[src/rtl/mag_accum_seq.sv]
// mag_accum_seq
//   Running magnitude accumulator: for every accepted sample computes
//   f <= floor(sqrt(f + a*a)) with an iterative restoring square root that
//   produces one root bit per cycle. Ready/valid handshake on both sides.
//
//   Parameters
//     DATA_W  width of unsigned input sample a
//     ACC_W   radicand width (even, >= 2*DATA_W+2); root width R = ACC_W/2
//     CNT_W   sample-counter width (only with MAG_SAMPLE_COUNT_EN)
//
//   Ports
//     clk, reset   clock; synchronous active-high reset
//     a            input sample
//     valid_in     sample (and clear) valid this cycle
//     ready_in     block idle and able to accept a sample
//     clear        restart accumulation: previous f treated as 0
//     f            current root, zero-extended to ACC_W, registered
//     valid_out    f holds a new result awaiting handshake
//     ready_out    downstream accepts the result
//     sample_cnt   saturating accepted-sample count (MAG_SAMPLE_COUNT_EN only)
//
//   Optional feature macro: MAG_SAMPLE_COUNT_EN
module mag_accum_seq #(
  parameter int DATA_W = 8,
  parameter int ACC_W  = 20,
  parameter int CNT_W  = 8
) (
  input  logic              clk,
  input  logic              reset,
  input  logic [DATA_W-1:0] a,
  input  logic              valid_in,
  output logic              ready_in,
  input  logic              clear,
  output logic [ACC_W-1:0]  f,
  output logic              valid_out,
  input  logic              ready_out
`ifdef MAG_SAMPLE_COUNT_EN
  ,
  output logic [CNT_W-1:0]  sample_cnt
`endif
);

  localparam int R  = ACC_W / 2;
  localparam int IW = (R > 1) ? $clog2(R) : 1;

  typedef enum logic [1:0] {IDLE, SQRT, DONE} state_t;

  state_t           state, state_next;
  logic [ACC_W-1:0] rad;
  logic [R+1:0]     rem;
  logic [R-1:0]     root;
  logic [IW-1:0]    iter;

  logic [R+1:0]     rem_shift, trial, rem_step;
  logic [R-1:0]     root_step;
  logic             take;
  logic             last_iter;
  logic [ACC_W-1:0] a_ext, f_prev, rad_load;

  // One restoring-sqrt step. The remainder never exceeds 2*root, so its low
  // R bits are enough before shifting in the next radicand bit pair.
  always_comb begin
    rem_shift = {rem[R-1:0], rad[ACC_W-1 -: 2]};
    trial     = {root, 2'b01};
    take      = (rem_shift >= trial);
    rem_step  = take ? (rem_shift - trial) : rem_shift;
    root_step = {root[R-2:0], take};
    last_iter = (iter == '0);
    a_ext     = ACC_W'(a);
    f_prev    = clear ? '0 : ACC_W'(f[R-1:0]);
    rad_load  = (a_ext * a_ext) + f_prev;
  end

  always_comb begin
    state_next = state;
    ready_in   = 1'b0;
    case (state)
      IDLE: begin
        ready_in = 1'b1;
        if (valid_in) state_next = SQRT;
      end
      SQRT: if (last_iter) state_next = DONE;
      DONE: if (ready_out) state_next = IDLE;
      default: state_next = IDLE;
    endcase
  end

  always_ff @(posedge clk) begin
    if (reset) state <= IDLE;
    else       state <= state_next;
  end

  always_ff @(posedge clk) begin
    if (reset) begin
      f         <= '0;
      valid_out <= 1'b0;
      rad       <= '0;
      rem       <= '0;
      root      <= '0;
      iter      <= '0;
    end else begin
      case (state)
        IDLE: begin
          if (valid_in) begin
            rad  <= rad_load;
            rem  <= '0;
            root <= '0;
            iter <= IW'(R - 1);
          end
        end
        SQRT: begin
          rad  <= rad << 2;
          rem  <= rem_step;
          root <= root_step;
          if (last_iter) begin
            f         <= ACC_W'(root_step);
            valid_out <= 1'b1;
          end else begin
            iter <= iter - 1'b1;
          end
        end
        DONE: if (ready_out) valid_out <= 1'b0;
        default: ;
      endcase
    end
  end

`ifdef MAG_SAMPLE_COUNT_EN
  always_ff @(posedge clk) begin
    if (reset) begin
      sample_cnt <= '0;
    end else if (state == IDLE && valid_in) begin
      if (clear)                sample_cnt <= CNT_W'(1);
      else if (sample_cnt != '1) sample_cnt <= sample_cnt + 1'b1;
    end
  end
`endif

endmodule
[config.mk]
export PLATFORM = ihp-sg13g2
export DESIGN_NAME = mag_accum_seq
export DESIGN_NICKNAME = d
export VERILOG_FILES = /design/src/rtl/mag_accum_seq.sv
export SDC_FILE = /design/constraint.sdc
export NUM_CORES = 1
export LEC_CHECK = 0
export BUFFER_PORTS_ARGS = -buffer_cell sg13g2_buf_4
export CORE_MARGIN = 20
export CORE_UTILIZATION = 55
export CTS_BUF_LIST = sg13g2_buf_4
export CTS_CLUSTER_SIZE = 7
export DETAILED_ROUTE_END_ITERATION = 12
export PLACE_DENSITY = 0.74
export SETUP_SLACK_MARGIN = 0.1
export SLEW_MARGIN = 20
export SYNTH_ARGS = -nofsm -noshare
export SYNTH_HDL_FRONTEND = slang
export SYNTH_SLANG_ARGS = --single-unit
export TNS_END_PERCENT = 50
[constraint.sdc]
create_clock -name clk -period 4.5 [get_ports clk]
set_input_delay 1.125 -clock clk [delete_from_list [all_inputs] [get_ports clk]]
set_output_delay 1.125 -clock clk [all_outputs]
set_load 0.1 [all_outputs]
==> flow_summary.yaml, run 1 <==
status:
  status: "complete, but fails checks"
  violations: "fanout limit"
critical_path:
  critPathCaptureType: "register"
  critPathMaxStageDelay_ns: 0.21
  critPathSlowestCell: "xnor2_1"
  cp_top_family: "compound AO/OA/AOI/OAI gates"
  r2r-start: "f[6]$_SDFFE_PP0P_"
  cp_cell_sequence: "buf_4, buf_1, buf_1, buf_1, and2_1, xnor2_1, a21oi_1, o21ai_1, nand3_1, a21oi_1, a221oi_1, a22oi_1, a221oi_1, a22oi_1, nand3_1, a21oi_1, nand4_1, a221oi_1"
  endpoint: "rad[16]$_SDFFE_PP0P_"
  path_buf_inv: 4
  rr_worst_depth: 14
  start_kind: "input port"
  critPathMaxFanout: 7
  crit_arrival_ns: 3.78
  cp.required_ns: 4.63
  r2r_setup_slack_ns: 1.84
  crit_type: "input port to register"
  cp-startpoint: "a[1]"
  r2r-end: "rad[16]$_SDFFE_PP0P_"
  critical_path_depth: 18
synth:
  ys_ff_latch: 57
  netlist.area_leader.share: 0.2769
  synth-simple-area-share: 0.2904
  synth_comb_area_leader: "simple AND/OR/NAND/NOR gates"
  synthXorXnorAreaFrac: 0.1022
  synth_area_leaders: "dfrbpq_1, xnor2_1, nand2_1"
  synthFlopType: "dfrbpq_1"
  synth_mux_area_frac: 0.02699
  ys_warn_count: 1
  syn_area_um2: 10090
  synthTopCellsByCount: "nand2_1, nor2_1, a21oi_1"
  synthDistinctLibCells: 36
  synth_top_cell_by_area: "dfrbpq_1"
  syn_inst: 808
  synth_most_common_cell: "nand2_1"
  seq_area_frac_synth: 0.2769
  synth-compound-area-share: 0.2080
  avgSynthCellArea_um2: 12.48
timing:
  hold_violations: 0
  slew_viol_final: 0
  drv_fanout: 1
  rsz0062_at_grt: "false"
  fin_skew_ns: 0.007251
  final.period_utilization: 0.8092
  min_period_ns: 3.641
  fmax_mhz: 274.6
  slew_headroom: 0.8536
  setup_viol: 0
  fin_setup_tns_ns: 0
  tightest_slew_ns: 0.3671
hold_path:
  hold_start: "rem[3]$_SDFFE_PP0P_"
  min_path_type: "register to register"
floorplan:
  die-area_um2: 30770
  die_y_um: 175.4
  io_pins: 35
  rows: 35
  start_util: 0.5652
  die_x_um: 175.4
  coreArea_um2: 17840
  tap_cells: 0
placement:
  placed_area_um2: 10590
  port_buffers: 24
  hpwl_um: 16390
  gp_congestion: 0.5116
clock_network:
  hold_buffers: 0
  cts_setup_buffers: 0
  clk_pin_slew_worst_paths_ns: 0.04
  clk_path_buf_depth: 2
  clkLatencyLatePin_ns: 0.28
  post_cts_resized: 0
  cts-root-buf: "buf_4"
  cts_buffers: 17
  clock_sinks: 57
  cts-htree-levels: 4
  cts_tree: "built"
route:
  dr_total_vias: 5686
  drtAntennaViolNets: 0
  avgViaCountPerCell: 6.276
  totalWireLength_um: 20270
  drt-wirelength-per-cell_um: 22.38
  drc: 0
  dr.pass1.iters: 4
  drt_iter0_markers: 300
global_routing:
  grt_pass1_wl_um: 33800
  grt_pass1_vias: 5641
  grt_usage: 0.09115
  grt.overflow.total: 0
  antenna_found_initial: 0
  grt_max_degree: 17
finish:
  area_growth_pct: 7.825
  design_area_um2: 10880
  fin_nets: 914
  antenna_cells: 0
  drive_gt1_frac: 0.05077
job:
  cap_viol_max_count: 0
power_and_ir_drop:
  cellPowerDensity_nw_per_um2: 166.2
  p_leak_nw: 480.4
  vdd_drop_max_mv: 3.251
==> worst min-delay path by stage <==
stage                                 endpoint  depth (start not counted)  slack, ns
final                      rem[3]$_SDFFE_PP0P_                          2       0.30
after global placement    rad[14]$_SDFFE_PP0P_                          2       0.28
after CTS                 rad[11]$_SDFFE_PP0P_                          2       0.31
after global routing      rad[14]$_SDFFE_PP0P_                          2       0.32
after floorplan           rad[14]$_SDFFE_PP0P_                          2       0.26
after detailed placement  rad[11]$_SDFFE_PP0P_                          2       0.30
==> power breakdown <==
group | internal, W | switching (W)
combinational | 0.000297 | 0.000438
sequential | 0.000769 | 0.0000359
clock | 0.000142 | 0.000126
==> worst register-to-register path, stage delays in order (launching register included) <==
cell      delay, ns
dfrbpq_1       0.25
nor2b_1        0.23
and3_2         0.19
or3_2          0.11
mux2_1         0.16
a221oi_1       0.27
xnor2_1        0.18
xor2_1         0.15
a22oi_1        0.15
a221oi_1       0.12
a22oi_1        0.12
nand3_1        0.16
a21oi_1        0.15
nand4_1        0.13
a221oi_1       0.14
==> state kept, by name, indices dropped and copies added (netlist names) <==
register,flops
rem,10
state,2
root,10
iter,4
f,10
rad,20
valid_out,1
==> kinds of logic after synthesis <==
family | Yosys count
compound gates | 208
xor+xnor | 71
buf+inv | 110
flops | 57
mux | 15
other cells | 2
simple gates | 345
==> placed cells by master (no fill, tap or decap), types with 12 or more instances in the layout <==
cell type  instances
o21ai_1           66
nor3_1            25
nand3_1           26
nand2_1          102
dfrbpq_1          57
nor2b_1           24
buf_1             64
and2_1            24
tiehi             57
inv_1             38
a22oi_1           45
buf_4             41
a21oi_1           69
nand2b_1          22
xnor2_1           53
nor2_1            72
a21o_1            12
a221oi_1          14
xor2_1            18
mux2_1            15
==> stage by stage <==
step	total power (W)	utilization	setup WS (ns)	cells	hold slack (ns)
detailed placement	0.001539	0.5935	0.6462	882	0.2977
global placement	0.001513	0.5935	0.7206	882	0.2809
finish	0.001808	0.6095	0.8587	906	0.3049
CTS	0.001808	0.6095	0.9336	906	0.3096
global route	0.001923	0.6095	0.6285	906	0.3182
floorplan	0.001396	-	1.202	873	0.2630
==> layout make-up <==
class / instances / area, µm²
flip-flops and latches: 57 / 2792
repair buffers: 88 / 812.9
fillers: 985 / 6969
clock inverters: 7 / 38.10
multi-input cells: 639 / 6330
inverters: 31 / 168.7
tie cells: 67 / 486.3
clock buffers: 17 / 246.8
==> metal layers <==
metal / global-route usage / routed length (µm)
Metal4: 0.0004416 / 946
Metal2: 0.2209 / 9830
Metal3: 0.1511 / 9478
Metal5: 0 / 20
No activity file was read; power rests on OpenSTA's default activity.
==> run 2: changes to the inputs <==
--- a/config.mk
+++ b/config.mk
@@ -11,7 +11,7 @@
 export CTS_BUF_LIST = sg13g2_buf_4
 export CTS_CLUSTER_SIZE = 7
 export DETAILED_ROUTE_END_ITERATION = 12
-export PLACE_DENSITY = 0.74
+export PLACE_DENSITY = 0.76
 export SETUP_SLACK_MARGIN = 0.1
 export SLEW_MARGIN = 20
 export SYNTH_ARGS = -nofsm -noshare
==> constraint.sdc (replaced) <==
create_clock -name clk -period 3 [get_ports clk]
set_input_delay 0.75 -clock clk [delete_from_list [all_inputs] [get_ports clk]]
set_output_delay 0.75 -clock clk [all_outputs]
set_load 0.1 [all_outputs]
==> run 2 against run 1 <==
Combinational power rose by 63%. Sequential cell count did not move. Critical path type unchanged. Clock skew fell by 0.00091 ns. Largest power group unchanged. Register-to-register slack got worse by 1.4 ns. Via count rose by 8.4%. The run still ends with fanout limit unresolved. Sequential share of layout area fell by 2.4 points. Global-route usage rose by 0.47 points. Non-clock buffer count rose by 115. Highest routed layer unchanged. Count of clock-buffer cells in the layout did not move. Clock power rose by 52%. Critical path depth did not move.
==> flow_summary.yaml, run 2 (synthesized netlist as in run 1, its figures left out) <==
route:
  drt_iter0_markers: 445
  avgViaCountPerCell: 6.034
  dr_total_vias: 6161
  drt-wirelength-per-cell_um: 21.52
  drtAntennaViolNets: 0
  totalWireLength_um: 21970
  drc: 0
  dr.pass1.iters: 5
finish:
  n_fill_cell: 967
  regArea_um2: 2792
  regMostFlops: "rad"
  area_growth_pct: 19.19
  largest_reg_flops: 20
  multi_input_area_um2: 6367
  drive_gt1_frac: 0.08227
  final_common_cell: "buf_1"
  antenna_cells: 0
  final_cell_mix: "buf_1, nand2_1, nor2_1"
  fin_nets: 1029
  fin_cells: 1021
critical_path:
  critPathMaxFanout: 7
  critPathCaptureType: "register"
  start_kind: "input port"
  crit_arrival_ns: 3.05
  cp.required_ns: 3.13
  crit_type: "input port to register"
global_routing:
  grt_max_degree: 17
  grt_pass1_wl_um: 35730
  grt_pass1_vias: 6029
  grt_usage: 0.09585
  antenna_found_initial: 0
  grt.overflow.total: 0
timing:
  min_period_ns: 2.928
  fin_skew_ns: 0.006337
  drv_fanout: 1
  final.period_utilization: 0.9760
  rsz0062_at_grt: "true"
  tightest_slew_ns: 0.3003
  fmax_mhz: 341.5
  slew_headroom: 0.8802
  slew_viol_final: 0
  setup_viol: 0
  hold_violations: 0
floorplan:
  die_x_um: 175.4
  die-area_um2: 30770
  start_util: 0.5652
  coreArea_um2: 17840
  io_pins: 35
  tap_cells: 0
  rows: 35
  die_y_um: 175.4
status:
  status: "complete, but fails checks"
  violations: "fanout limit"
placement:
  port_buffers: 24
  dp_cells: 991
  gp_congestion: 0.5177
  hpwl_um: 17720
clock_network:
  cts-htree-levels: 4
  clkLatencyLatePin_ns: 0.27
  cts_buffers: 17
  clk_pin_slew_worst_paths_ns: 0.04
  cts-root-buf: "buf_4"
  clock_sinks: 57
  clk_path_buf_depth: 2
  hold_buffers: 0
  cts_tree: "built"
power_and_ir_drop:
  p_leak_nw: 418.3
  p_total_w: 0.002814
  vdd_drop_max_mv: 4.029
  cellPowerDensity_nw_per_um2: 234.1
job:
  cap_viol_max_count: 0
hold_path:
  min_path_type: "register to register"
## run 2: area by class of cell
type	instances	area share
Clock buffer	17	0.02053
Clock inverter	7	0.003169
Inverter	31	0.01404
Multi-Input combinational cell	639	0.5296
Sequential cell	57	0.2323
Tie cell	67	0.04045
Timing Repair Buffer	203	0.1600
## run 2: path summary, 6_finish.rpt
kind,start,end,slack [ns],depth (start not counted)
setup / recovery,a[1],rad[16]$_SDFFE_PP0P_,0.07,18
hold / removal,rad[14]$_SDFFE_PP0P_,rad[14]$_SDFFE_PP0P_,0.30,2
setup reg to reg,f[5]$_SDFFE_PP0P_,rad[16]$_SDFFE_PP0P_,0.42,15
hold reg to reg,rad[14]$_SDFFE_PP0P_,rad[14]$_SDFFE_PP0P_,0.30,2
## run 2: through the flow
step / util / setup TNS, ns / hold WS, ns / instance area [µm²] / setup WS, ns
3_5_place_dp: 0.6471 / -1.044 / 0.2854 / 11550 / -0.1944
5_1_grt: 0.6737 / -0.01655 / 0.3121 / 12020 / -0.01091
6_report: 0.6737 / 0 / 0.2959 / 12020 / 0.07197
3_3_place_gp: 0.6471 / -0.2598 / 0.2816 / 11550 / -0.07301
4_1_cts: 0.6635 / 0 / 0.2975 / 11840 / 0.1348
2_1_floorplan: - / 0 / 0.2630 / 10580 / 0.1055
## run 2: power by group
group	switching (W)	internal, W
logic	0.000696	0.000502
registers	0.0000552	0.00115
clock network	0.000196	0.000213
## run 2: worst max-delay path, cell delays in order
cell and delay [ns]:
buf_4 0.06, buf_8 0.08, a22oi_1 0.15, a221oi_1 0.09, or3_2 0.23, buf_8 0.09
xnor2_1 0.14, xor2_1 0.19, nor2b_1 0.13, a221oi_1 0.08, buf_2 0.11, a22oi_1 0.09
a221oi_1 0.12, a22oi_1 0.13, nand3_1 0.19, a21oi_2 0.13, nand4_1 0.14, a221oi_1 0.15
## run 2: repair_timing
item	in CTS	in global routing
endpoints found under the setup margin	1	8
pin swaps	1	9
setup buffers	1	5
hold endpoints to repair	0	0
gates resized for setup	0	20
## run 2: per-layer routing
metal	vias up	global-route usage	routed length (µm)
Metal2	2765	0.2461	11410
Metal1	3151	-	-
Metal5	-	0	45
Metal4	7	0.0008831	1149
Metal3	238	0.1481	9360
==> run 3: changes to the inputs <==
--- a/config.mk
+++ b/config.mk
@@ -12,6 +12,7 @@
 export CTS_CLUSTER_SIZE = 7
 export DETAILED_ROUTE_END_ITERATION = 12
 export PLACE_DENSITY = 0.76
+export RECOVER_POWER = 100
 export SETUP_SLACK_MARGIN = 0.1
 export SLEW_MARGIN = 20
 export SYNTH_ARGS = -nofsm -noshare
==> run 3 against run 2 <==
The flow still finishes with violations (fanout limit). Critical path depth down 1. Global-route usage unchanged. Cell area down 0.86%. Clock power about the same. Clock skew up 0.0011 ns. Critical endpoint unchanged. Largest cell class unchanged. Largest power group unchanged.
==> flow_summary.yaml, run 3 (synthesized netlist as in run 1, its figures left out) <==
finish:
  drive_gt1_frac: 0.06758
  design_area_um2: 11920
  area_growth_pct: 18.17
  antenna_cells: 0
  largest_reg_flops: 20
  final_common_cell: "buf_1"
  fin_nets: 1029
  regMostFlops: "rad"
  final_cell_mix: "buf_1, nand2_1, nor2_1"
route:
  drtAntennaViolNets: 0
  drt-wirelength-per-cell_um: 21.58
  dr_total_vias: 6178
  avgViaCountPerCell: 6.051
  dr.pass1.iters: 5
  totalWireLength_um: 22030
  drt_iter0_markers: 437
  drc: 0
global_routing:
  grt.overflow.total: 0
  grt_usage: 0.09585
  grt_pass1_wl_um: 35730
  grt_max_degree: 17
  grt_pass1_vias: 6029
  antenna_found_initial: 0
clock_network:
  clock_sinks: 57
  cts_buffers: 17
  clk_path_buf_depth: 2
  clk_pin_slew_worst_paths_ns: 0.05
  cts-htree-levels: 4
  clkLatencyLatePin_ns: 0.28
  cts-root-buf: "buf_4"
  cts_tree: "built"
timing:
  fin_setup_tns_ns: 0
  hold_violations: 0
  min_period_ns: 2.915
  tightest_slew_ns: 0.4287
  setup_viol: 0
  fin_skew_ns: 0.007415
  final.period_utilization: 0.9718
  rsz0062_at_grt: "true"
  drv_fanout: 1
  slew_headroom: 0.8290
  fmax_mhz: 343.0
  slew_viol_final: 0
placement:
  gp_congestion: 0.5177
  placed_area_um2: 11550
  hpwl_um: 17720
  port_buffers: 24
critical_path:
  cp.required_ns: 3.13
  critPathMaxStageDelay_ns: 0.18
  start_kind: "input port"
  critPathCaptureType: "register"
  critPathMaxFanout: 3
  path_buf_inv: 3
  critPathSlowestCell: "nand3_1"
  cp_top_family: "compound AO/OA/AOI/OAI gates"
  crit_arrival_ns: 3.04
  cpMostUsedCell: "a221oi_1"
  crit_type: "input port to register"
  cp_cell_sequence: "buf_4, nand4_1, buf_2, a221oi_1, or3_2, mux2_1, a221oi_1, buf_2, xnor2_1, xor2_1, a22oi_1, a221oi_1, a22oi_1, nand3_1, a21oi_2, nand4_1, a221oi_1"
hold_path:
  min_path_type: "register to register"
floorplan:
  io_pins: 35
  die-area_um2: 30770
  coreArea_um2: 17840
  tap_cells: 0
  die_y_um: 175.4
  start_util: 0.5652
  die_x_um: 175.4
  rows: 35
status:
  status: "complete, but fails checks"
  violations: "fanout limit"
power_and_ir_drop:
  p_leak_nw: 421.4
  cellPowerDensity_nw_per_um2: 235.6
  p_comb_frac: 0.424
  p_sw_frac: 0.3372
  pwr-share-clk: 0.146
  p_int_w: 0.001861
  vdd_drop_max_mv: 4.023
  power.switching_w: 0.0009471
  power_frac_seq: 0.430
job:
  cap_viol_max_count: 0
[run 3: changes by cell type in the layout (fill, tap and decap cells not counted)]
cell	previous run	this run
buf_4	39	25
buf_2	19	18
buf_1	149	164
[run 3: repair_timing]
| action | in CTS | in global routing |
|---|---|---|
| setup buffers | 1 | 5 |
| resized for setup | 0 | 20 |
| hold buffers | 0 | 0 |
| pin swaps | 1 | 9 |
| cloned | 0 | 0 |
| endpoints found under the setup margin | 1 | 8 |
[run 3: cell type report]
type / instances / area [µm²]
inverter: 31 / 168.7
clock buffer: 17 / 246.8
tie: 67 / 486.3
timing repair buffer: 203 / 1820
fill: 974 / 5926
clock inverter: 7 / 38.10
sequential: 57 / 2792
multi-input combinational: 639 / 6367
[run 3: final timing paths]
| kind | depth (start not counted) | to | start | slack [ns] |
|---|---|---|---|---|
| worst max-delay path | 17 | rad[16]$_SDFFE_PP0P_ | a[1] | 0.08 |
| worst min-delay path | 2 | rad[14]$_SDFFE_PP0P_ | rad[14]$_SDFFE_PP0P_ | 0.29 |
| worst max register to register | 15 | rad[16]$_SDFFE_PP0P_ | f[5]$_SDFFE_PP0P_ | 0.45 |
| worst min register to register | 2 | rad[14]$_SDFFE_PP0P_ | rad[14]$_SDFFE_PP0P_ | 0.29 |
[run 3: layer usage]
layer / up-vias / wire length (µm) / global-route usage
Metal5: - / 81 / 0
Metal4: 6 / 1134 / 0.0008831
Metal3: 243 / 9388 / 0.1481
Metal2: 2778 / 11430 / 0.2461
Metal1: 3151 / - / -
[run 3: stage by stage]
stage / power, W / setup WS, ns / hold slack [ns] / instances / util
after CTS: 0.002791 / 0.1348 / 0.2975 / 1016 / 0.6635
after global placement: 0.002313 / -0.07301 / 0.2816 / 991 / 0.6471
after global routing: 0.002991 / -0.01089 / 0.3121 / 1021 / 0.6679
after floorplan: 0.002095 / 0.1055 / 0.2630 / 873 / -
final: 0.002808 / 0.08454 / 0.2948 / 1021 / 0.6679
after detailed placement: 0.002375 / -0.1944 / 0.2854 / 991 / 0.6471
[run 3: power groups by stage]
stage | Sequential (W) | Combinational (W) | Clock (W)
3_3_place_gp | 0.00121 | 0.00110 | 0
6_report | 0.00121 | 0.00119 | 0.000410
2_1_floorplan | 0.00121 | 0.000882 | 0
3_5_place_dp | 0.00122 | 0.00116 | 0
5_1_grt | 0.00122 | 0.00132 | 0.000452
4_1_cts | 0.00121 | 0.00117 | 0.000417
[run 3: worst min-delay path: stages, from the launching register on]
cell	delay, ns
dfrbpq_1	0.19
nand2_1	0.04
o21ai_1	0.04
